<file path="config.mk">
export PLATFORM = asap7
export DESIGN_NAME = fetch_aligner
export DESIGN_NICKNAME = d
export VERILOG_FILES = /design/src/rtl/fetch_aligner.sv
export SDC_FILE = /design/constraint.sdc
export NUM_CORES = 1
export LEC_CHECK = 0
export BUFFER_PORTS_ARGS = -buffer_cell BUFx4_ASAP7_75t_R
export CAP_MARGIN = 20
export CORE_ASPECT_RATIO = 0.6
export CORE_MARGIN = 1
export CORE_UTILIZATION = 26
export CORNER = BC
export DETAILED_ROUTE_END_ITERATION = 16
export GPL_TIMING_DRIVEN = 0
export SLEW_MARGIN = 30
export SYNTH_ARGS = -nofsm -noshare
export SYNTH_HDL_FRONTEND = slang
export SYNTH_SLANG_ARGS = --single-unit
</file>
<file path="constraint.sdc">
# times in ps, capacitances in fF
create_clock -name clk -period 255 [get_ports clk]
set_input_delay 25.5 -clock clk [delete_from_list [all_inputs] [get_ports clk]]
set_output_delay 25.5 -clock clk [all_outputs]
set_load 2 [all_outputs]
</file>
<file path="src/rtl/fetch_aligner.sv">
// Instruction-fetch aligner: issues word-aligned fetches, buffers returned
// halfwords in a 3-entry queue and presents one 16- or 32-bit instruction
// per cycle with its PC. Any redirect flushes the queue. A response that is
// still in flight when the redirect arrives is discarded.
module fetch_aligner #(
   parameter int                ADDR_W   = 32,
   parameter logic [ADDR_W-1:0] RESET_PC = '0
) (
   input  logic              clk,
   input  logic              rst,
   input  logic              redirect,
   input  logic [ADDR_W-1:0] redirect_pc,
   output logic              mem_req,
   output logic [ADDR_W-1:0] mem_addr,
   input  logic              mem_rvalid,
   input  logic [31:0]       mem_rdata,
   output logic              out_valid,
   input  logic              out_ready,
   output logic [31:0]       out_inst,
   output logic [ADDR_W-1:0] out_pc,
   output logic              out_is_compressed
);
   typedef enum logic [1:0] {S_IDLE, S_WAIT, S_DRAIN} state_t;

   state_t            state_q, state_d;
   logic [15:0]       hw_q [3];
   logic [15:0]       hw_d [3];
   logic [1:0]        count_q, count_d;
   logic [ADDR_W-1:0] fetch_addr_q, fetch_addr_d;
   logic [ADDR_W-1:0] out_pc_q, out_pc_d;
   logic              drop_low_q, drop_low_d;

   logic              head_comp;
   logic              accept;
   logic              push;
   logic [1:0]        pop_n;
   logic [1:0]        rem;
   logic [2:0]        src;

   // Issue side and handshake qualifiers, all decoded from registered state
   always_comb begin
      head_comp         = (hw_q[0][1:0] != 2'b11);
      out_valid         = rst && (head_comp ? (count_q >= 2'd1) : (count_q >= 2'd2));
      out_inst          = head_comp ? {16'h0000, hw_q[0]} : {hw_q[1], hw_q[0]};
      out_is_compressed = head_comp;
      out_pc            = out_pc_q;
      // Requesting only at count<=1 leaves room for a full word on return
      mem_req           = rst && (state_q == S_IDLE) && (count_q <= 2'd1) && !redirect;
      mem_addr          = fetch_addr_q;
      accept            = out_valid && out_ready && !redirect;
      push              = rst && (state_q == S_WAIT) && mem_rvalid && !redirect;
      pop_n             = accept ? (head_comp ? 2'd1 : 2'd2) : 2'd0;
      rem               = count_q - pop_n;
   end

   // Halfword queue: pop from the head first, then append behind the remainder
   always_comb begin
      src = 3'd0;
      for (int i = 0; i < 3; i++) begin
         src     = 3'(i) + {1'b0, pop_n};
         hw_d[i] = (src < 3'd3) ? hw_q[src[1:0]] : hw_q[i];
         if (push && (3'(i) == {1'b0, rem}))
            hw_d[i] = drop_low_q ? mem_rdata[31:16] : mem_rdata[15:0];
         if (push && !drop_low_q && (3'(i) == {1'b0, rem} + 3'd1))
            hw_d[i] = mem_rdata[31:16];
      end
      if (redirect)
         count_d = 2'd0;
      else if (push)
         count_d = rem + (drop_low_q ? 2'd1 : 2'd2);
      else
         count_d = rem;
   end

   // Fetch FSM, fetch pointer and PC bookkeeping; redirect overrides everything
   always_comb begin
      state_d      = state_q;
      fetch_addr_d = fetch_addr_q;
      drop_low_d   = drop_low_q;
      out_pc_d     = out_pc_q;
      case (state_q)
         S_IDLE:  if (mem_req) state_d = S_WAIT;
         S_WAIT: begin
            if (mem_rvalid)    state_d = S_IDLE;
            else if (redirect) state_d = S_DRAIN;
         end
         S_DRAIN: if (mem_rvalid) state_d = S_IDLE;
         default: state_d = S_IDLE;
      endcase
      if (mem_req)
         fetch_addr_d = fetch_addr_q + ADDR_W'(4);
      if (push && drop_low_q)
         drop_low_d = 1'b0;
      if (accept)
         out_pc_d = out_pc_q + (head_comp ? ADDR_W'(2) : ADDR_W'(4));
      if (redirect) begin
         fetch_addr_d = {redirect_pc[ADDR_W-1:2], 2'b00};
         drop_low_d   = redirect_pc[1];
         out_pc_d     = redirect_pc;
      end
   end

   // State registers with synchronous active-low reset
   always_ff @(posedge clk) begin
      if (!rst) begin
         state_q      <= S_IDLE;
         count_q      <= 2'd0;
         fetch_addr_q <= {RESET_PC[ADDR_W-1:2], 2'b00};
         drop_low_q   <= RESET_PC[1];
         out_pc_q     <= RESET_PC;
         for (int i = 0; i < 3; i++) hw_q[i] <= 16'h0000;
      end else begin
         state_q      <= state_d;
         count_q      <= count_d;
         fetch_addr_q <= fetch_addr_d;
         drop_low_q   <= drop_low_d;
         out_pc_q     <= out_pc_d;
         for (int i = 0; i < 3; i++) hw_q[i] <= hw_d[i];
      end
   end
endmodule
</file>
==> metrics.md, run 1 <==
| Metric | Value |
|---|---|
| Starting Density | 26.6% |
| Final WS setup | -0.909 ps |
| CTS Buf Count | 17 |
| Crit path launch | hw_q[0][0]$_SDFFE_PN0P_ |
| Setup violators final | 1 |
| Status | finished, violations left |
| Critical Path Sink | out_pc[30]$_SDFFE_PN0P_ |
| Final wirelength | 4560 um |
| Reg2reg path depth | 8 |
| Clock Latency Late Sink | 62 ps |
| M4 WL | 641 um |
| Worst slew margin | 78.8% |
| CP max FO | 6 |
| FMAX | 3910 MHz |
| Wire length per cell | 3.09 um |
| Mean Syn Cell Area | 0.120 um2 |
| Nets | 1376 |
| Vias in the first global route | 10800 |
| Post-synthesis cell type count | 44 |
| Largest net degree at the start of global routing | 20 |
| DRT iter0 DRCs | 259 |
| Global-route wire length before repair | 6490 um |
| Max Slew Vio Count | 0 |
| Placed cell area | 148 um2 |
| Peak supply drop | 7.14 mV |
| Yosys reg bits | 115 |
| CTS root buffer | BUFx8 |
| Yosys top cell area share | 26.5% |
| Inserted Diodes | 0 |
| CP startpoint kind | flip-flop |
| CP endpoint kind | flip-flop |
| Flop2flop setup slack | -0.9 ps |
| Total iterations of the first detailed-routing run | 4 |
| Pwr per Cell Area | 14200 nW/um2 |
| Die Ht | 19.1 um |
| Core ar. | 475 um2 |
| GPL Wtd Cong | 0.596 |
| Total die area | 581 um2 |
| Sequential area share after synthesis | 26.5% |
| Critical path depth | 8 |
| Worst-Margin Slew | 67.9 ps |
| Area grow syn2layout | 28.9% |
| Worst path bufs/invs | 2 |
| Clk_skew | 5.71 ps |
| Row count | 62 |
| CP arrival | 301 ps |
| Reg clk slew, reported paths | 11 ps |
| Final Hold Viols | 0 |
| Worst Hold Slack | 1.93 ps |
| Non-filler instance count after layout | 1476 |
| DRC | 0 |
| CP required | 301 ps |
| Max cap viols | 0 |
| Ys async rst share | 0% |
| Most frequent cells in the layout | BUFx4, DFFHQNx1, INVx1, BUFx2, OA21x2 |
| IO Pins | 168 |
| Largest area contributor in the netlist | DFFHQNx1 |
| Die width | 30.5 um |
| Top FF cell, synth | DFFHQNx1 |
| DR WL M3 | 1880 um |
| Synth Warn # | 2 |
| Synthesized area | 126 um2 |
| Tot GR Track Use | 9.27% |
| CTS tree | built |
| Final min period | 256 ps |
| Reg-to-reg endpoint | out_pc[30]$_SDFFE_PN0P_ |
| Routed vias | 12100 |
| Post-DP HPWL | 3500 um |
| Clock Tree Buf Depth | 2 |
| # clock sinks | 115 |
| Share of layout cells above drive strength 1 | 50.8% |
| RSZ-0062 raised after global routing | true |
| Leakage | 115 nW |
| Crit share post-route | 100% |
| Buffers on Ports | 164 |
| Final ANT Viol Nets | 0 |
| Gate count of the mapped netlist | 1055 |
| Failing checks | negative setup slack |
| Slowest stage delay, CP | 49 ps |
| Most common cell after layout, fill and taps aside | BUFx4 |
| WL M2 | 1790 um |
| Overflow after GRT | 0 |
| Min-delay worst type | primary input to flip-flop |
| Via density | 8.21 |
| Critical path's slowest cell | OR5x2 |
| Design Area, Final | 163 um2 |
| Critical path type | flip-flop to flip-flop |
| Reg-to-Reg Start | hw_q[0][0]$_SDFFE_PN0P_ |
| H-tree depth | 4 |
| Pre-CTS setup slack | -15.7 ps |
| Crit path cell chain | BUFx3 -> OA21x2 -> OR5x2 -> OR3x1 -> BUFx6f -> OR5x1 -> AND3x1 -> AOI211x1 |
| Largest delay share family, worst path | simple AND/OR/NAND/NOR gates |
| Top post-synthesis cells by area | DFFHQNx1, OA21x2, OA211x2 |
| Placed Cells | 1376 |
| Fill cell count | 2231 |
## worst register-to-register path, delay by kind of cell, from the launching register on
family                 cells  stage delay (ps)
AND/OR/NAND/NOR            4              130
flip-flops                 1               44
buffers and inverters      2               34
AO/OA/AOI/OAI              2               32
## power by group
part	internal [mW]	switching, mW	leakage, nW
Sequential	0.712	0.0319	18.9
Clock	0.777	0.414	7.50
Combinational	0.198	0.182	89.0
## synthesized netlist by cell type, drive strengths merged (5+ instances only)
cell type	number
INV	111
AO21	80
AOI211	16
OA22	13
AOI21	6
OR3	51
OAI21	35
NOR2	40
AND2	77
OR2	11
OAI22	30
AND3	25
OA211	63
OR4	40
XNOR2	20
OA21	80
OA33	16
AO221	5
DFFHQN	115
AOI221	13
NAND2	59
BUF	95
OR5	17
AND4	6
AO32	10
## worst min path at each step
stage / from / end / slack (ps) / depth (start not counted)
final: mem_rdata[26] / hw_q[2][10]$_SDFFCE_PN0P_ / 2 / 4
after global routing: redirect_pc[23] / out_pc[23]$_SDFFE_PN0P_ / 0.8 / 3
after CTS: redirect_pc[23] / out_pc[23]$_SDFFE_PN0P_ / 0.3 / 3
after detailed placement: hw_q[2][1]$_SDFFCE_PN0P_ / hw_q[2][1]$_SDFFCE_PN0P_ / 38 / 1
after global placement: hw_q[2][1]$_SDFFCE_PN0P_ / hw_q[2][1]$_SDFFCE_PN0P_ / 38 / 1
after floorplan: redirect_pc[8] / mem_addr[8]$_SDFFE_PN0P_ / 28 / 1
## logic make-up (layout without fill, tap and decap cells)
| family | after synthesis | in the layout | share of synthesized area (%) |
|---|---|---|---|
| and+or+nand+nor | 333 | 333 | 24.4 |
| xor gates and xnor gates | 20 | 20 | 2.54 |
| DFF | 115 | 115 | 26.5 |
| AOI/OAI and AO/OA | 380 | 380 | 36.3 |
| buffers and inverters | 206 | 470 | 10.2 |
| other | 1 | 2 | 0.0346 |
## through the flow
step	util (%)	power (mW)	TNS (ps)
after floorplan	-	0.988	0
after global placement	31.1	1.12	-184
after detailed placement	31.1	1.12	-181
after CTS	33.7	2.31	-4.45
after global routing	34.3	2.36	-6.99
final	34.3	2.32	-0.909
## sequential cells by signal, indices dropped and copies added, names as in the netlist
register,count
count_q,2
out_pc,32
mem_addr,30
hw_q,48
drop_low_q,1
state_q,2
## layer usage
metal | part of all wire (%) | GRT usage (%)
M3 | 41 | 16.0
M6 | 0.066 | 0
M2 | 39 | 21.9
M7 | 0 | 0
M4 | 14 | 4.76
M5 | 5.3 | 3.08
## area by class of cell
type	count	area [um2]	area share, %
Inverter	111	4.96	3.04
Clock buffer	22	6.65	4.08
Tap cell	156	4.55	2.79
Multi-Input combinational cell	733	80.4	49.4
Timing Repair Buffer	234	23.1	14.2
Sequential cell	115	33.6	20.6
Tie cell	2	0.0875	0.0537
Clock inverter	10	1.02	0.626
Buffer	93	8.59	5.27
## what timing repair did
action,CTS,global route
endpoints found under the setup margin,47,58
resized for setup,36,19
cloned,1,2
hold buffers,36,0
pin swaps,5,15
hold endpoints to repair,44,0
setup buffers,7,24
(Power assumes the default switching activity.)
==> run 2: changes to the inputs <==
- RECOVER_POWER: unset -> 100
==> run 2 against run 1 <==
  * The run still ends with negative setup slack unresolved
  * Cell area about the same
  * Utilization about the same
  * Clock skew is essentially flat
  * Flip-flop and latch count unchanged
  * Worst hold slack better by 0.35 ps
  * Clock power hardly changed
  * Via count is 0.17% higher
  * Count of clock-buffer cells in the layout is the same
  * Total power about the same
  * Global-route usage did not move
  * Setup slack got worse by 0.093 ps
  * Largest cell class unchanged
==> metrics.md, run 2 (synthesis gave the netlist of run 1 again) <==
| Metric | Value |
|---|---|
| Final ANT Viol Nets | 0 (unchanged) |
| CTS root buffer | BUFx8 |
| Final WS setup | -1.00 ps (-0.0929 ps) |
| Worst slew margin | 78.7% (-0.11 points) |
| WL M2 | 1780 um (-0.39%) |
| FMAX | 3910 MHz (about the same) |
| Reg-to-Reg Start | hw_q[0][0]$_SDFFE_PN0P_ |
| Max Slew Vio Count | 0 (unchanged) |
| Min-delay worst type | primary input to flip-flop |
| Clock Tree Buf Depth | 2 (unchanged) |
| Most common cell after layout, fill and taps aside | BUFx4 |
| Register with the most flip-flops | hw_q |
| Crit share post-route | 100% (about the same) |
| Total iterations of the first detailed-routing run | 4 (unchanged) |
| CTS Buf Count | 17 (unchanged) |
| Post-DP HPWL | 3500 um (unchanged) |
| Setup violators final | 1 (unchanged) |
| Most frequent cells in the layout | BUFx4, DFFHQNx1, INVx1, BUFx2, OA21x2 |
| Global-route wire length before repair | 6490 um (unchanged) |
| Final wirelength | 4570 um (+0.20%) |
| Placed Cells | 1376 (unchanged) |
| Clk_skew | 5.71 ps (+0.00473 ps) |
| Critical path type | flip-flop to flip-flop |
| Max reg flops | 48 (unchanged) |
| Nets | 1376 (unchanged) |
| M4 WL | 652 um (+1.7%) |
| CTS tree | built |
| Register area | 33.6 um2 (about the same) |
| Hold endpoint | hw_q[2][10]$_SDFFCE_PN0P_ |
| Buffers on Ports | 164 (unchanged) |
| DRT iter0 DRCs | 236 (-8.9%) |
| Total die area | 581 um2 (unchanged) |
| Reg-to-reg endpoint | out_pc[30]$_SDFFE_PN0P_ |
| Vias in the first global route | 10800 (unchanged) |
| Non-filler instance count after layout | 1476 (unchanged) |
| Largest net degree at the start of global routing | 20 (unchanged) |
| Final Hold Viols | 0 (unchanged) |
| Total power | 2.31 mW (about the same) |
| Pre-CTS setup slack | -15.7 ps (unchanged) |
| Die Ht | 19.1 um (unchanged) |
| RSZ-0062 raised after global routing | true |
| Max cap viols | 0 (unchanged) |
| Tot GR Track Use | 9.27% (unchanged) |
| Status | finished, violations left |
| CP startpoint kind | flip-flop |
| Final min period | 256 ps (+0.0929 ps) |
| Critical path's slowest cell | OR5x2 |
| Highest routed layer | M6 |
| Routed vias | 12100 (+0.17%) |
| Clock Latency Late Sink | 62 ps (about the same) |
| Placed cell area | 148 um2 (unchanged) |
| Core ar. | 475 um2 (unchanged) |
| Reg2reg path depth | 8 (unchanged) |
| Row count | 62 (unchanged) |
| Area grow syn2layout | 28.8% (about the same) |
| H-tree depth | 4 (unchanged) |
| Die width | 30.5 um (unchanged) |
| Slowest stage delay, CP | 49 ps (about the same) |
| Failing checks | negative setup slack |
| # clock sinks | 115 (unchanged) |
| Share of layout cells above drive strength 1 | 50.6% (-0.23 points) |
| Flop2flop setup slack | -1 ps (about the same) |
| DRC | 0 (unchanged) |
| DR WL M3 | 1890 um (+0.32%) |
| CP endpoint kind | flip-flop |
| Design Area, Final | 163 um2 (about the same) |
| Min-delay src | mem_rdata[26] |
| Worst-Margin Slew | 68.3 ps (+0.344 ps) |
| Via density | 8.22 (+0.17%) |
| Wire length per cell | 3.10 um (+0.20%) |
| CP max FO | 6 (unchanged) |
| Worst Hold Depth | 4 (unchanged) |
| Crit path cell chain | BUFx3 -> OA21x2 -> OR5x2 -> OR3x1 -> BUFx6f -> OR5x1 -> AND3x1 -> AOI211x1 |
| Leakage | 115 nW (-0.24%) |
| Starting Density | 26.6% (unchanged) |
| Overflow after GRT | 0 (unchanged) |
| Pwr per Cell Area | 14200 nW/um2 (about the same) |
| Multi-input logic area | 80.4 um2 (about the same) |
| Peak supply drop | 7.38 mV (+3.3%) |
| Inserted Diodes | 0 (unchanged) |
| Fill cell count | 2229 (-0.090%) |
| CP required | 300 ps (about the same) |
| Reg clk slew, reported paths | 11 ps (about the same) |
| IO Pins | 168 (unchanged) |
| GPL Wtd Cong | 0.596 (unchanged) |
| CP arrival | 301 ps (about the same) |
==> run 2: changes by cell type in the layout (fill, tap and decap cells not counted) <==
cell	change
BUFx2	+4
BUFx3	-4
DFFHQNx1	+1
DFFHQNx2	-1
INVx1	+1
INVx2	-1
OR5x1	+1
OR5x2	-1
==> run 2: worst max-delay path, delay by kind of cell (launching register included) <==
family	cells	cell delay, ps
simple gates	4	126
flops	1	44
buf+inv	2	33
compound gates	2	32
==> run 2: layout make-up <==
cell class,instances,share of cell area [%]
buffer,93,5.26
clock buffer,22,4.08
clock inverter,10,0.627
inverter,111,3.04
multi-input combinational,733,49.4
sequential,115,20.6
tap,156,2.79
tie,2,0.0537
timing repair buffer,234,14.2
==> run 2: per-stage QoR <==
step | hold WS, ps | util [%] | TNS [ps]
finish | 2.29 | 34.2 | -1.00
global route | 0.787 | 34.2 | -7.06
CTS | 0.274 | 33.7 | -4.45
detailed placement | 38.0 | 31.1 | -181
global placement | 37.6 | 31.1 | -184
floorplan | 28.1 | - | 0
==> run 2: worst max path at each step <==
| stage | from | to | depth (start not counted) |
|---|---|---|---|
| 2_1_floorplan | hw_q[0][0]$_SDFFE_PN0P_ | hw_q[1][10]$_SDFFCE_PN0P_ | 10 |
| 3_3_place_gp | redirect | out_pc[13]$_SDFFE_PN0P_ | 10 |
| 3_5_place_dp | redirect | out_pc[13]$_SDFFE_PN0P_ | 10 |
| 4_1_cts | hw_q[0][0]$_SDFFE_PN0P_ | out_pc[26]$_SDFFE_PN0P_ | 8 |
| 5_1_grt | hw_q[0][0]$_SDFFE_PN0P_ | out_pc[30]$_SDFFE_PN0P_ | 8 |
| 6_report | hw_q[0][0]$_SDFFE_PN0P_ | out_pc[30]$_SDFFE_PN0P_ | 8 |
==> run 2: repair_timing <==
action	in CTS	in global routing
pin swaps	5	15
hold buffers	36	0
endpoints found under the hold margin	44	0
resized for setup	36	19
setup buffers	7	24
cloned	1	2
endpoints found under the setup margin	47	58
==> run 2: per-layer routing <==
metal | vias to the layer above | track usage, %
M1 | 4327 | -
M2 | 6555 | 21.9
M6 | 0 | 0
M7 | - | 0
M3 | 1052 | 16.0
M5 | 4 | 3.08
M4 | 202 | 4.76
==> run 2: report_power, final <==
part | internal [mW] | total (mW) | switching, mW
sequential | 0.712 | 0.744 | 0.0319
combinational | 0.198 | 0.379 | 0.182
clock | 0.777 | 1.19 | 0.413
total | 1.69 | 2.31 | 0.627
==> run 3: changes to the inputs <==
- SKIP_CTS_REPAIR_TIMING: unset -> 1
- SLEW_MARGIN: 30 -> 20
==> run 3 against run 2 <==
  * The flow now finishes without violations
  * Total power shrank 0.19%
  * Setup slack better by 3.0 ps
  * Via count fell by 0.39%
  * Global-route usage fell by 0.11 points
  * Non-clock buffer count decreased by 9
  * Utilization fell by 0.16 points
  * Critical endpoint is now hw_q[2][6]$_SDFFCE_PN0P_
  * Largest power group unchanged
  * Highest routed layer unchanged
==> metrics.md, run 3 (synthesis gave the netlist of run 1 again) <==
| Metric | Value |
|---|---|
| Multi-input logic area | 80.4 um2 (about the same) |
| Post-DP HPWL | 3500 um (unchanged) |
| Global-route wire length before repair | 6410 um (-1.2%) |
| Setup violators final | 0 (-1) |
| P_int | 1.68 mW (-0.17%) |
| Clock Tree Buf Depth | 2 (unchanged) |
| Final min period | 253 ps (-3.01 ps) |
| Total die area | 581 um2 (unchanged) |
| Core ar. | 475 um2 (unchanged) |
| Crit path launch | hw_q[0][1]$_SDFFE_PN0P_ |
| CP arrival | 300 ps (about the same) |
| Power share of the clock group | 51.5% (about the same) |
| CP startpoint kind | flip-flop |
| Pwr per Cell Area | 14200 nW/um2 (+0.28%) |
| Non-filler instance count after layout | 1467 (-0.61%) |
| Worst slew margin | 82.2% (+3.5 points) |
| FMAX | 3950 MHz (+1.2%) |
| Area grow syn2layout | 28.2% |
| Inserted Diodes | 0 (unchanged) |
| Die width | 30.5 um (unchanged) |
| Tot GR Track Use | 9.16% (-0.11 points) |
| Nets | 1367 (-0.65%) |
| Routed vias | 12100 (-0.39%) |
| Placed Cells | 1376 (unchanged) |
| Sw Pwr | 0.626 mW (-0.24%) |
| Final ANT Viol Nets | 0 (unchanged) |
| Crit share post-route | 99.2% (-1.2 points) |
| DRT iter0 DRCs | 258 (+9.3%) |
| CTS tree | built |
| Register with the most flip-flops | hw_q |
| Wire length per cell | 3.09 um (-0.33%) |
| H-tree depth | 4 (unchanged) |
| CP required | 302 ps (+2 ps) |
| Combinational cell fraction of total power | 16.2% (-0.2 points) |
| Share of layout cells above drive strength 1 | 50.5% (-0.11 points) |
| DRC | 0 (unchanged) |
| CTS Buf Count | 17 (unchanged) |
| Design Area, Final | 162 um2 (-0.47%) |
| IO Pins | 168 (unchanged) |
| Max reg flops | 48 (unchanged) |
| Flop2flop setup slack | 2 ps (+3 ps) |
| Max Slew Vio Count | 0 (unchanged) |
| Buffers on Ports | 164 (unchanged) |
| Most frequent cells in the layout | BUFx4, DFFHQNx1, INVx1, BUFx2, OA21x2 |
| CTS root buffer | BUFx8 |
| Reg-to-reg endpoint | hw_q[2][6]$_SDFFCE_PN0P_ |
| Status | finished, final reports clean |
| Via density | 8.24 (+0.22%) |
| Most common cell after layout, fill and taps aside | BUFx4 |
| Sequential power share | 32.2% (about the same) |
| Final wirelength | 4530 um (-0.94%) |
| Die Ht | 19.1 um (unchanged) |
| Total iterations of the first detailed-routing run | 5 (+1) |
| Starting Density | 26.6% (unchanged) |
| Register area | 33.6 um2 (about the same) |
| Vias in the first global route | 10600 (-2.0%) |
| Placed cell area | 148 um2 (unchanged) |
| Reg-to-Reg Start | hw_q[0][1]$_SDFFE_PN0P_ |
| Row count | 62 (unchanged) |
| Leakage | 114 nW (-0.59%) |
| Min-delay worst type | primary input to flip-flop |
| Worst-Margin Slew | 57.0 ps (-11.3 ps) |
| Critical Path Sink | hw_q[2][6]$_SDFFCE_PN0P_ |
| Peak supply drop | 7.14 mV (-3.3%) |
| Reg2reg path depth | 9 (+1) |
| Clock Latency Late Sink | 62 ps (about the same) |
| # clock sinks | 115 (unchanged) |
| CP endpoint kind | flip-flop |
| GPL Wtd Cong | 0.596 (unchanged) |
| Largest net degree at the start of global routing | 17 (-15%) |
| Overflow after GRT | 0 (unchanged) |
| Critical path type | flip-flop to flip-flop |
| Fill cell count | 2237 (+0.36%) |
| CP max FO | 10 (+4) |
| Reg clk slew, reported paths | 11 ps (about the same) |
| Switching Fraction | 27.1% (about the same) |
| Max cap viols | 0 (unchanged) |
| Clk_skew | 5.89 ps (+0.171 ps) |
| Final Hold Viols | 0 (unchanged) |
[run 3: changes by cell type in the layout (fill, tap and decap cells not counted), sizes merged]
| cell | delta |
|---|---|
| BUF | -9 |
[run 3: power by group through the flow]
stage | Sequential, mW | Combinational, mW | Clock (mW)
6_report | 0.744 | 0.375 | 1.19
5_1_grt | 0.745 | 0.390 | 1.22
4_1_cts | 0.744 | 0.357 | 1.19
3_5_place_dp | 0.762 | 0.356 | 0
3_3_place_gp | 0.762 | 0.355 | 0
2_1_floorplan | 0.757 | 0.231 | 0
[run 3: layout make-up]
type | instances | area share (%)
multi-input combinational | 733 | 49.6
sequential | 115 | 20.7
timing repair buffer | 225 | 13.6
buffer | 93 | 5.41
clock buffer | 22 | 4.10
inverter | 111 | 3.05
tap | 156 | 2.81
clock inverter | 10 | 0.630
tie | 2 | 0.0540
[run 3: through the flow]
step	util [%]	TNS (ps)	setup slack (ps)	power [mW]	hold WS, ps
detailed placement	31.1	-181	-15.7	1.12	38.0
finish	34.1	0	2.01	2.31	0.619
global route	34.1	-12.9	-2.36	2.36	0.303
floorplan	-	0	14.5	0.988	28.1
CTS	32.7	-906	-56.4	2.30	-18.6
global placement	31.1	-184	-15.4	1.12	37.6
[run 3: layer usage]
layer,wire length [um],global-route usage (%),vias up
M1,-,-,4309
M2,1780,22.0,6532
M3,1890,15.8,1051
M4,625,4.35,199
M5,233,3.06,2
M6,1,0,0
M7,0,0,-
[run 3: worst min path at each step]
stage	cells past startpoint	end	startpoint	slack, ps
2_1_floorplan	1	mem_addr[8]$_SDFFE_PN0P_	redirect_pc[8]	28
3_3_place_gp	1	hw_q[2][1]$_SDFFCE_PN0P_	hw_q[2][1]$_SDFFCE_PN0P_	38
3_5_place_dp	1	hw_q[2][1]$_SDFFCE_PN0P_	hw_q[2][1]$_SDFFCE_PN0P_	38
4_1_cts	2	mem_addr[8]$_SDFFE_PN0P_	redirect_pc[8]	-19
5_1_grt	4	hw_q[2][0]$_SDFFCE_PN0P_	mem_rdata[16]	0.3
6_report	4	hw_q[2][2]$_SDFFCE_PN0P_	mem_rdata[18]	0.6
[run 3: critical path, cell delays in order, from the launching register on]
cell and delay, ps:
DFFHQNx2 48, NOR2x2 17, OR5x1 31, BUFx6f 14
BUFx3 13, AO211x2 20, BUFx3 22, OA211x2 30
OA33x2 27, OAI22x1 12
